==> config.mk <==
export PLATFORM = ihp-sg13g2
export DESIGN_NAME = memory_order_queue
export DESIGN_NICKNAME = d
export VERILOG_FILES = /design/src/rtl/memory_order_queue.sv
export SDC_FILE = /design/constraint.sdc
export NUM_CORES = 2
export LEC_CHECK = 0
export BUFFER_PORTS_ARGS = -buffer_cell sg13g2_buf_2
export CORE_MARGIN = 20
export CORE_UTILIZATION = 30
export DETAILED_ROUTE_END_ITERATION = 10
export GPL_TIMING_DRIVEN = 1
export SYNTH_ARGS = -nofsm -noshare
export SYNTH_HDL_FRONTEND = slang
export SYNTH_SLANG_ARGS = --single-unit
==> constraint.sdc <==
create_clock -name clk -period 17.1 [get_ports clk]
set_clock_uncertainty 0.15 [all_clocks]
set_input_delay 3.42 -clock clk [delete_from_list [all_inputs] [get_ports clk]]
set_output_delay 3.42 -clock clk [all_outputs]
set_load 0.01 [all_outputs]
==> src/rtl/memory_order_queue.sv <==
// Load/store queue pair: address tracking, store-to-load forwarding,
// in-order d-cache load issue and committed-store drain.
module memory_order_queue #(
    parameter int LQ_DEPTH   = 8,
    parameter int SQ_DEPTH   = 8,
    parameter int ADDR_WIDTH = 32,
    parameter int DATA_WIDTH = 32,
    parameter int TAG_WIDTH  = 6
) (
    input  logic                          clk,
    input  logic                          rst_n,
    input  logic                          alloc_valid,
    input  logic                          alloc_is_load,
    input  logic [TAG_WIDTH-1:0]          alloc_tag,
    output logic                          alloc_ready,
    input  logic                          agu_valid,
    input  logic                          agu_is_load,
    input  logic [TAG_WIDTH-1:0]          agu_tag,
    input  logic [ADDR_WIDTH-1:0]         agu_addr,
    input  logic [DATA_WIDTH-1:0]         agu_data,
    input  logic                          commit_load,
    input  logic                          commit_store,
    input  logic                          flush,
    output logic                          ld_req_valid,
    input  logic                          ld_req_ready,
    output logic [ADDR_WIDTH-1:0]         ld_req_addr,
    output logic [TAG_WIDTH-1:0]          ld_req_tag,
    output logic                          ld_fwd_valid,
    output logic [TAG_WIDTH-1:0]          ld_fwd_tag,
    output logic [DATA_WIDTH-1:0]         ld_fwd_data,
    output logic                          st_req_valid,
    input  logic                          st_req_ready,
    output logic [ADDR_WIDTH-1:0]         st_req_addr,
    output logic [DATA_WIDTH-1:0]         st_req_data,
    output logic [$clog2(LQ_DEPTH):0]     lq_count,
    output logic [$clog2(SQ_DEPTH):0]     sq_count
);
    localparam int LQ_IW = $clog2(LQ_DEPTH);
    localparam int LQ_PW = LQ_IW + 1;
    localparam int SQ_IW = $clog2(SQ_DEPTH);
    localparam int SQ_PW = SQ_IW + 1;

    logic [TAG_WIDTH-1:0]  lq_tag  [LQ_DEPTH];
    logic [ADDR_WIDTH-1:0] lq_addr [LQ_DEPTH];
    logic [SQ_PW-1:0]      lq_snap [LQ_DEPTH];
    logic [LQ_DEPTH-1:0]   lq_av, lq_iss, lq_occ, lq_blk;
    logic [TAG_WIDTH-1:0]  sq_tag  [SQ_DEPTH];
    logic [ADDR_WIDTH-1:0] sq_addr [SQ_DEPTH];
    logic [DATA_WIDTH-1:0] sq_data [SQ_DEPTH];
    logic [SQ_DEPTH-1:0]   sq_av, sq_com, sq_occ;

    logic [LQ_PW-1:0] lq_head, lq_tail, lq_head_n, lq_tail_n;
    logic [SQ_PW-1:0] sq_head, sq_tail, sq_cmt;
    logic [SQ_PW-1:0] sq_head_n, sq_tail_n, sq_cmt_n;
    logic             lq_full, lq_empty, sq_full, sq_empty;
    logic             alloc_ld, alloc_st, lq_pop, st_pop, cmt_st;
    logic             sel_found, fwd_hit, do_issue, lk_valid;
    logic [LQ_IW-1:0] sel_idx, lk_idx;
    logic [DATA_WIDTH-1:0] fwd_data;
    logic [SQ_IW-1:0] sq_hi;

    // Number of stores between SQ head and a load's snapshot.
    function automatic logic [SQ_PW-1:0] n_older(
        input logic [SQ_PW-1:0] snap,
        input logic [SQ_PW-1:0] head,
        input logic [SQ_PW-1:0] cnt
    );
        logic [SQ_PW-1:0] d;
        d = snap - head;
        return (d > cnt) ? cnt : d;
    endfunction

    assign lq_full  = (lq_head[LQ_IW-1:0] == lq_tail[LQ_IW-1:0])
                   && (lq_head[LQ_IW] != lq_tail[LQ_IW]);
    assign lq_empty = (lq_head == lq_tail);
    assign sq_full  = (sq_head[SQ_IW-1:0] == sq_tail[SQ_IW-1:0])
                   && (sq_head[SQ_IW] != sq_tail[SQ_IW]);
    assign sq_empty = (sq_head == sq_tail);
    assign lq_count = lq_tail - lq_head;
    assign sq_count = sq_tail - sq_head;

    assign alloc_ready = alloc_is_load ? !lq_full : !sq_full;
    assign alloc_ld = alloc_valid && alloc_is_load && !lq_full && !flush;
    assign alloc_st = alloc_valid && !alloc_is_load && !sq_full && !flush;
    assign lq_pop   = commit_load && !lq_empty;
    assign cmt_st   = commit_store && (sq_cmt != sq_tail);

    assign sq_hi        = sq_head[SQ_IW-1:0];
    assign st_req_valid = !sq_empty && sq_com[sq_hi] && sq_av[sq_hi];
    assign st_req_addr  = sq_addr[sq_hi];
    assign st_req_data  = sq_data[sq_hi];
    assign st_pop       = st_req_valid && st_req_ready;

    assign lq_head_n = lq_head + LQ_PW'(lq_pop);
    assign lq_tail_n = flush ? lq_head_n : lq_tail + LQ_PW'(alloc_ld);
    assign sq_head_n = sq_head + SQ_PW'(st_pop);
    assign sq_cmt_n  = sq_cmt + SQ_PW'(cmt_st);
    assign sq_tail_n = flush ? sq_cmt_n : sq_tail + SQ_PW'(alloc_st);

    always_comb begin
        lq_occ = '0;
        sq_occ = '0;
        for (int i = 0; i < LQ_DEPTH; i++)
            lq_occ[i] = LQ_PW'(LQ_IW'(i) - lq_head[LQ_IW-1:0]) < lq_count;
        for (int i = 0; i < SQ_DEPTH; i++)
            sq_occ[i] = SQ_PW'(SQ_IW'(i) - sq_head[SQ_IW-1:0]) < sq_count;
    end

    // A load is blocked while any older store still lacks its address.
    always_comb begin
        lq_blk = '0;
        for (int i = 0; i < LQ_DEPTH; i++) begin
            for (int j = 0; j < SQ_DEPTH; j++) begin
                if (SQ_PW'(j) < n_older(lq_snap[i], sq_head, sq_count)
                    && !sq_av[SQ_IW'(sq_hi + SQ_IW'(j))])
                    lq_blk[i] = 1'b1;
            end
        end
    end

    // A stalled d-cache request keeps its slot until accepted.
    always_comb begin
        sel_found = 1'b0;
        sel_idx   = '0;
        if (lk_valid && lq_occ[lk_idx] && !lq_iss[lk_idx]) begin
            sel_found = 1'b1;
            sel_idx   = lk_idx;
        end else begin
            for (int k = 0; k < LQ_DEPTH; k++) begin
                if (!sel_found
                    && lq_occ[LQ_IW'(lq_head[LQ_IW-1:0] + LQ_IW'(k))]
                    && lq_av[LQ_IW'(lq_head[LQ_IW-1:0] + LQ_IW'(k))]
                    && !lq_iss[LQ_IW'(lq_head[LQ_IW-1:0] + LQ_IW'(k))]
                    && !lq_blk[LQ_IW'(lq_head[LQ_IW-1:0] + LQ_IW'(k))]) begin
                    sel_found = 1'b1;
                    sel_idx   = LQ_IW'(lq_head[LQ_IW-1:0] + LQ_IW'(k));
                end
            end
        end
    end

    always_comb begin
        fwd_hit  = 1'b0;
        fwd_data = '0;
        if (sel_found && !(lk_valid && sel_idx == lk_idx)) begin
            for (int j = 0; j < SQ_DEPTH; j++) begin
                if (SQ_PW'(j) < n_older(lq_snap[sel_idx], sq_head, sq_count)
                    && sq_addr[SQ_IW'(sq_hi + SQ_IW'(j))] == lq_addr[sel_idx]) begin
                    fwd_hit  = 1'b1;
                    fwd_data = sq_data[SQ_IW'(sq_hi + SQ_IW'(j))];
                end
            end
        end
    end

    assign ld_fwd_valid = sel_found && fwd_hit && !flush;
    assign ld_fwd_tag   = lq_tag[sel_idx];
    assign ld_fwd_data  = fwd_data;
    assign ld_req_valid = sel_found && !fwd_hit && !flush;
    assign ld_req_addr  = lq_addr[sel_idx];
    assign ld_req_tag   = lq_tag[sel_idx];
    assign do_issue     = ld_fwd_valid || (ld_req_valid && ld_req_ready);

    always_ff @(posedge clk) begin
        if (!rst_n) begin
            lq_head  <= '0;
            lq_tail  <= '0;
            sq_head  <= '0;
            sq_tail  <= '0;
            sq_cmt   <= '0;
            lq_av    <= '0;
            lq_iss   <= '0;
            sq_av    <= '0;
            sq_com   <= '0;
            lk_valid <= 1'b0;
            lk_idx   <= '0;
        end else begin
            lq_head  <= lq_head_n;
            lq_tail  <= lq_tail_n;
            sq_head  <= sq_head_n;
            sq_tail  <= sq_tail_n;
            sq_cmt   <= sq_cmt_n;
            lk_valid <= ld_req_valid && !ld_req_ready;
            lk_idx   <= sel_idx;
            if (do_issue)
                lq_iss[sel_idx] <= 1'b1;
            if (cmt_st)
                sq_com[sq_cmt[SQ_IW-1:0]] <= 1'b1;
            if (alloc_ld) begin
                lq_tag[lq_tail[LQ_IW-1:0]]  <= alloc_tag;
                lq_av[lq_tail[LQ_IW-1:0]]   <= 1'b0;
                lq_iss[lq_tail[LQ_IW-1:0]]  <= 1'b0;
                lq_snap[lq_tail[LQ_IW-1:0]] <= sq_tail;
            end
            if (alloc_st) begin
                sq_tag[sq_tail[SQ_IW-1:0]] <= alloc_tag;
                sq_av[sq_tail[SQ_IW-1:0]]  <= 1'b0;
                sq_com[sq_tail[SQ_IW-1:0]] <= 1'b0;
            end
            if (agu_valid && !flush) begin
                for (int i = 0; i < LQ_DEPTH; i++) begin
                    if (agu_is_load && lq_occ[i] && lq_tag[i] == agu_tag) begin
                        lq_addr[i] <= agu_addr;
                        lq_av[i]   <= 1'b1;
                    end
                end
                for (int i = 0; i < SQ_DEPTH; i++) begin
                    if (!agu_is_load && sq_occ[i] && sq_tag[i] == agu_tag) begin
                        sq_addr[i] <= agu_addr;
                        sq_data[i] <= agu_data;
                        sq_av[i]   <= 1'b1;
                    end
                end
            end
        end
    end
endmodule

After elaboration in Yosys (flattened, before gate mapping)
Memories as Yosys holds them, arrays and structs flattened. A register that Yosys moved wholly into a read port is not among the register bits.
Cells that the tools add are included.
Cells by class
  add/sub/neg operators: 46
  multiply operators: 0
  div/mod/pow operators: 0
  magnitude comparators: 122
  eq/ne operators: 32
  shift operators: 0
  mux-type cells: 311
  bitwise logic cells: 8
  reductions and logical operators: 206
Operators with widths (number)
  32-bit two-way mux: 9
  32-bit == test: 8
  1-bit two-way mux: 223
  1-bit logical AND: 163
  3-bit by 4-bit < comparator with 1-bit output (first input constant): 36
  1-bit binary-select mux with 3-bit select: 43
  6-bit == test: 16
  3-bit by 4-bit < comparator with 1-bit output (second input constant): 21
  8-bit two-way mux: 10
  1-bit by 4-bit < comparator with 1-bit output (first input constant): 18
  2-bit by 4-bit < comparator with 1-bit output (first input constant): 18
  4-bit < comparator: 16
  4-bit two-way mux: 11
  4-bit subtractor: 11
  1-bit logical NOT: 42
  4-bit greater-than comparator: 9
  3-bit two-way mux: 11
  8-bit AND: 4
  3-bit by 3-bit subtractor with 4-bit output (first input constant): 8
  3-bit adder (second input constant): 8
  4-bit by 1-bit adder with 4-bit output: 5
  8-bit inverter: 2
  8-bit bitwise OR: 2
  1-bit by 3-bit subtractor with 4-bit output (first input constant): 4
  other kinds (10): 27
Word-level totals
  register bits after elaboration: 56
  bits in latches: 0
  bits in writable memories: 896
  bits in read-only memories: 0
  input port bits: 87
  output and inout port bits: 152
  logic and storage cells: 742
  memories: 6
Memory list
  lq_addr: depth 8, bits a word 32, rd ports 1, clocked after memory_dff 0, write ports 8, line 44  | logic [ADDR_WIDTH-1:0] lq_addr [LQ_DEPTH];
  sq_addr: depth 8, bits a word 32, rd ports 8, clocked after memory_dff 1, write ports 8, line 48  | logic [ADDR_WIDTH-1:0] sq_addr [SQ_DEPTH];
  sq_data: depth 8, bits a word 32, rd ports 8, clocked after memory_dff 1, write ports 8, line 49  | logic [DATA_WIDTH-1:0] sq_data [SQ_DEPTH];
  lq_tag: depth 8, bits a word 6, rd ports 9, clocked after memory_dff 0, write ports 1, line 43  | logic [TAG_WIDTH-1:0] lq_tag [LQ_DEPTH];
  sq_tag: depth 8, bits a word 6, rd ports 8, clocked after memory_dff 0, write ports 1, line 47  | logic [TAG_WIDTH-1:0] sq_tag [SQ_DEPTH];
  lq_snap: depth 8, bits a word 4, rd ports 9, clocked after memory_dff 0, write ports 1, line 45  | logic [SQ_PW-1:0] lq_snap [LQ_DEPTH];

Logic depth before layout (Yosys ltp)
An unclocked memory read counts as a cell.
  word-level depth: 92
  mapped depth: 52
  mapped depth without buffers: 31

Worst setup path after synthesis
Ideal clock, no wire load.
  path type: reg-to-output
  start point: register sq_head[1]
  end point: output port ld_fwd_data[0]
  arrival: 5211 ps
  required time: 13530 ps
  slack: 8319 ps
  stages on the path, launching flop included: 49
  buffers on the path: 19
  path through: dfrbpq_1 -> buf_16 -> nor2b_2 -> buf_8 -> o21ai_1 -> xnor2_1 -> buf_8 -> inv_8 -> a21o_1 -> a221oi_1 -> buf_4 -> or2_2 -> buf_8 -> mux2_1 -> a221oi_1 -> buf_2 -> nand4_1 -> nand4_1 -> [... 13 more ...] -> and4_1 -> a221oi_1 -> buf_2 -> xnor2_1 -> buf_8 -> nand3_1 -> buf_4 -> and3_2 -> buf_8 -> a221oi_1 -> nor3_2 -> buf_8 -> nor3_2 -> buf_8 -> buf_16 -> a221oi_1 -> nor4_2 -> or2_1
On the way
  word-level cells in the longest chain between the ends: 83
  elaborated cells on any way between the ends: 377
  classes of those cells: 17 x add/sub; 81 x order compare; 9 x eq/ne; 139 x mux; 127 x reduce/logical; 4 x memory
Ends and longest elaborated chain
  start: declaration: line 53  | logic [SQ_PW-1:0] sq_head, sq_tail, sq_cmt;
  start signal: assignment: line 180  | sq_head <= sq_head_n;
  4-bit subtractor (on tied branches): line 69, 80
  4-bit greater-than comparator: line 70  | return (d > cnt) ? cnt : d;
  4-bit two-way mux: line 70
  1-bit by 4-bit < comparator with 1-bit output: line 114  | if (SQ_PW'(j) < n_older(lq_snap[i], sq_head, sq_count)
  1-bit logical AND: line 115  | && !sq_av[SQ_IW'(sq_hi + SQ_IW'(j))])
  1-bit two-way mux (8 in series): line 114
  1-bit binary-select mux with 3-bit select: line 134  | && !lq_blk[LQ_IW'(lq_head[LQ_IW-1:0] + LQ_IW'(k))]) begin
  1-bit two-way mux (implied by the code): line 134
  [... 53 more ...]
  memory 8 x 4 bit
  4-bit subtractor: line 69  | d = snap - head;
  4-bit greater-than comparator: line 70
  4-bit two-way mux: line 70
  1-bit by 4-bit < comparator with 1-bit output: line 147  | if (SQ_PW'(j) < n_older(lq_snap[sel_idx], sq_head, sq_count)
  1-bit logical AND: line 148  | && sq_addr[SQ_IW'(sq_hi + SQ_IW'(j))] == lq_addr[sel_idx]) begin
  32-bit two-way mux (8 in series): line 147
  32-bit two-way mux (*): line 145  | if (sel_found && !(lk_valid && sel_idx == lk_idx)) begin
  end: declaration: line 30  | output logic [DATA_WIDTH-1:0] ld_fwd_data,
Every way passes the cells marked *; elsewhere a longest branch is shown, timed or not. The select of a mux whose other input is x is not followed.

Final worst setup path
  start point: register sq_head[0]
  end point: output port ld_fwd_data[18]
Same word-level chain as after synthesis.

==> impl_metrics.yaml <==
floorplan:
  core_area_sq_um: 426600
  nWellTaps: 0
  die_w_um: 696.4
  die_h_um: 696.4
  pin_count: 239
  die_area_sq_um: 485000
  start_util_pct: 30.30
  num_rows: 172
place:
  io_buffers: 238
  post-dp-hpwl_mm: 274.6
  routabilityCongestion: 0.5665
  dp.cells: 8055
  dp_slack_ns: 3.791
cts:
  cts_made_buffers: 169
  cts_resized: 0
  ctsRootBufferMaster: "buf_16"
  htree_levels: 5
  cts_post_setup_buffers_inserted: 0
  cts_tree: "built"
  ctsHoldBuffers: 0
  clk_pin_slew_ns: 0.03
  clk_latency_ns: 0.42
  cts.sinks: 952
  clockBufferDepth: 4
cells_and_area:
  final_cells: 8236
  layout-drive-gt1-share_pct: 5.853
  nets: 8313
  final_core_util_pct: 33.55
  final_common_cell: "mux2_1"
  area_growth_pct: 10.72
  layout_common_cells: "mux2_1, dfrbpq_1, tiehi, buf_1, xnor2_1"
timing:
  finalMaxSlewViolations: 0
  fin_crit_ns: 14.06
  rsz0062_at_grt: "no"
  maxSlewHeadroom_pct: 33.87
  fin_crit_sh_pct: 82.24
  tightest_slew_ns: 1.658
  drv_fanout: 2
  setup_viol: 0
  fmax_ghz: 0.07111
  finalWorstSetupSlack_ns: 3.037
  setup_tns_ns: 0
  hold_viol: 0
setup_path:
  cpMostUsedCell: "buf_1"
  crit_family: "compound AO/OA/AOI/OAI gates"
  start_kind: "flop"
  end_kind: "primary output"
  arrival_ns: 10.49
  required_ns: 13.53
  path_class: "flop to primary output"
  crit_buf_inv: 10
  max_stage_delay_ns: 0.95
  slowest_stage: "nor3_1"
  critPathMaxFanout: 8
pwr:
  p_clk_share_pct: 31.6
  p_comb_share_pct: 23.9
  p_leak_nw: 18570
  p_per_area_nw_per_um2: 50.68
  p_seq_share_pct: 44.5
  p_int_mw: 5.348
  switching_share_pct: 26.02
  switchingPower_mw: 1.888
  worst_ir_drop_vdd_uv: 1025
logic_synthesis:
  ys_ff_latch: 952
  ys.flop_type: "dfrbpq_1"
  avgSynthCellArea_sq_um: 18.46
  ys_seq_area_share_pct: 36.08
  synthCells: 7004
  yosys_warnings: 1
  netlist_area_sq_um: 129300
  synth_cell_types: 43
detailed_routing:
  wirelength_mm: 339.1
  drc: 0
  wl_per_cell_um: 41.17
  vias: 56800
  drt_pass1_iterations: 5
  drtIter0Drc: 4084
  antenna_left: 0
  via_per_inst: 6.896
global_routing:
  grt-ovfl-total: 0
  grt_pass1_wl_mm: 481.2
  grt_pass1_vias: 57650
  grt_max_degree: 17
  antenna_found_initial: 5
  grt_use_total_pct: 8.651
outcome:
  violations: "max-fanout violations"
  status: "finished with violations"
job:
  maxCapViolCount: 0
min_path:
  hp-class: "flop to flop"
==> path summary, 6_finish.rpt <==
kind	from	endpoint	slack [ns]	cells after the start
setup reg to reg	sq_head[0]	lq_iss[7]	7.13	36
hold reg to reg	lq_av[1]	lq_av[1]	0.13	2
hold / removal	lq_av[1]	lq_av[1]	0.13	2
setup / recovery	sq_head[0]	ld_fwd_data[18]	3.04	37
==> flip-flops by register name, indices dropped and copies added, names as in the netlist, 3 cells and up <==
signal and flops:
lq_iss 8, lq_head 4, sq_tail 4, sq_head 4, lq_av 8, sq_addr 256, lk_idx 3, sq_tag 48
lq_addr 256, sq_data 256, lq_snap 32, sq_av 8, sq_cmt 4, lq_tag 48, lq_tail 4, sq_com 8
==> cell type report <==
class                      count  area [sq um]
fill                       26860        283500
multi-input combinational   5069         73350
sequential                   952         46640
clock buffer                 178          8074
timing repair buffer         986          7590
tie                          952          6909
inverter                      96         557.0
clock inverter                 2         12.70
antenna                        1         5.443
==> Yosys cell counts, types with 6 or more instances <==
| cell | count | area [sq um] |
|---|---|---|
| or4_1 | 11 | 159.7 |
| a21oi_1 | 252 | 2286 |
| and4_1 | 29 | 420.9 |
| and3_1 | 26 | 330.2 |
| nor4_2 | 16 | 348.4 |
| buf_16 | 9 | 408.2 |
| inv_1 | 89 | 484.4 |
| o21ai_1 | 303 | 2749 |
| buf_8 | 60 | 1415 |
| mux4_1 | 59 | 2248 |
| and3_2 | 6 | 76.20 |
| nand4_1 | 89 | 968.9 |
| buf_2 | 154 | 1397 |
| and2_1 | 87 | 789.3 |
| a21o_1 | 97 | 1232 |
| nor2b_1 | 101 | 916.3 |
| nor3_2 | 6 | 97.98 |
| nand3_1 | 110 | 997.9 |
| nor4_1 | 72 | 783.8 |
| nor2b_2 | 8 | 101.6 |
| nor2_2 | 9 | 97.98 |
| a21oi_2 | 6 | 87.09 |
| nor2_1 | 223 | 1618 |
| nand2b_1 | 169 | 1533 |
| nand2_1 | 188 | 1364 |
| or2_1 | 45 | 408.2 |
| mux2_1 | 2383 | 43240 |
| nor3_1 | 60 | 544.3 |
| buf_4 | 97 | 1408 |
| xor2_1 | 111 | 1611 |
| nand3b_1 | 34 | 431.8 |
| buf_1 | 566 | 4108 |
| xnor2_1 | 312 | 4529 |
| dfrbpq_1 | 952 | 46640 |
| a221oi_1 | 148 | 2148 |
| a22oi_1 | 88 | 954.7 |
| or3_1 | 16 | 203.2 |
==> metal layers <==
| layer | track usage (%) | vias up | wire, um |
|---|---|---|---|
| Metal1 | - | 27260 | - |
| Metal2 | 19.24 | 27090 | 158700 |
| Metal3 | 14.92 | 2342 | 159700 |
| Metal4 | 0.7588 | 98 | 19200 |
| Metal5 | 0.08638 | - | 1510 |
==> kinds of logic after synthesis <==
family          Yosys count  share of synthesized area [%]
xor+xnor                423                          4.750
compound gates          894                          7.316
buf+inv                 982                          7.189
other cells               1                       0.005614
flops                   952                          36.08
mux                    2442                          35.19
simple gates           1310                          9.477
==> worst min-delay path, stage by stage (launching register included) <==
cell and delay (ns):
dfrbpq_1 0.17, nand2_1 0.03, nand2_1 0.04
==> power groups by stage <==
stage          logic (mW)  registers, mW  clock network, mW
5_1_grt              1.85           3.23               2.37
4_1_cts              1.71           3.23               2.28
6_report             1.73           3.23               2.29
3_5_place_dp         1.70           3.25                  0
3_3_place_gp         1.68           3.25                  0
2_1_floorplan        1.31           3.22                  0
==> stage by stage <==
step           hold WS, ns  cell area [sq um]  power [mW]
6_report            0.1301             143100       7.254
5_1_grt             0.1568             143100       7.459
4_1_cts             0.1284             143100       7.214
3_5_place_dp        0.1217             135000       4.948
3_3_place_gp        0.1273             135000       4.929
2_1_floorplan       0.1085             136200       4.527
Note: power is estimated with default switching activity, not from simulation.
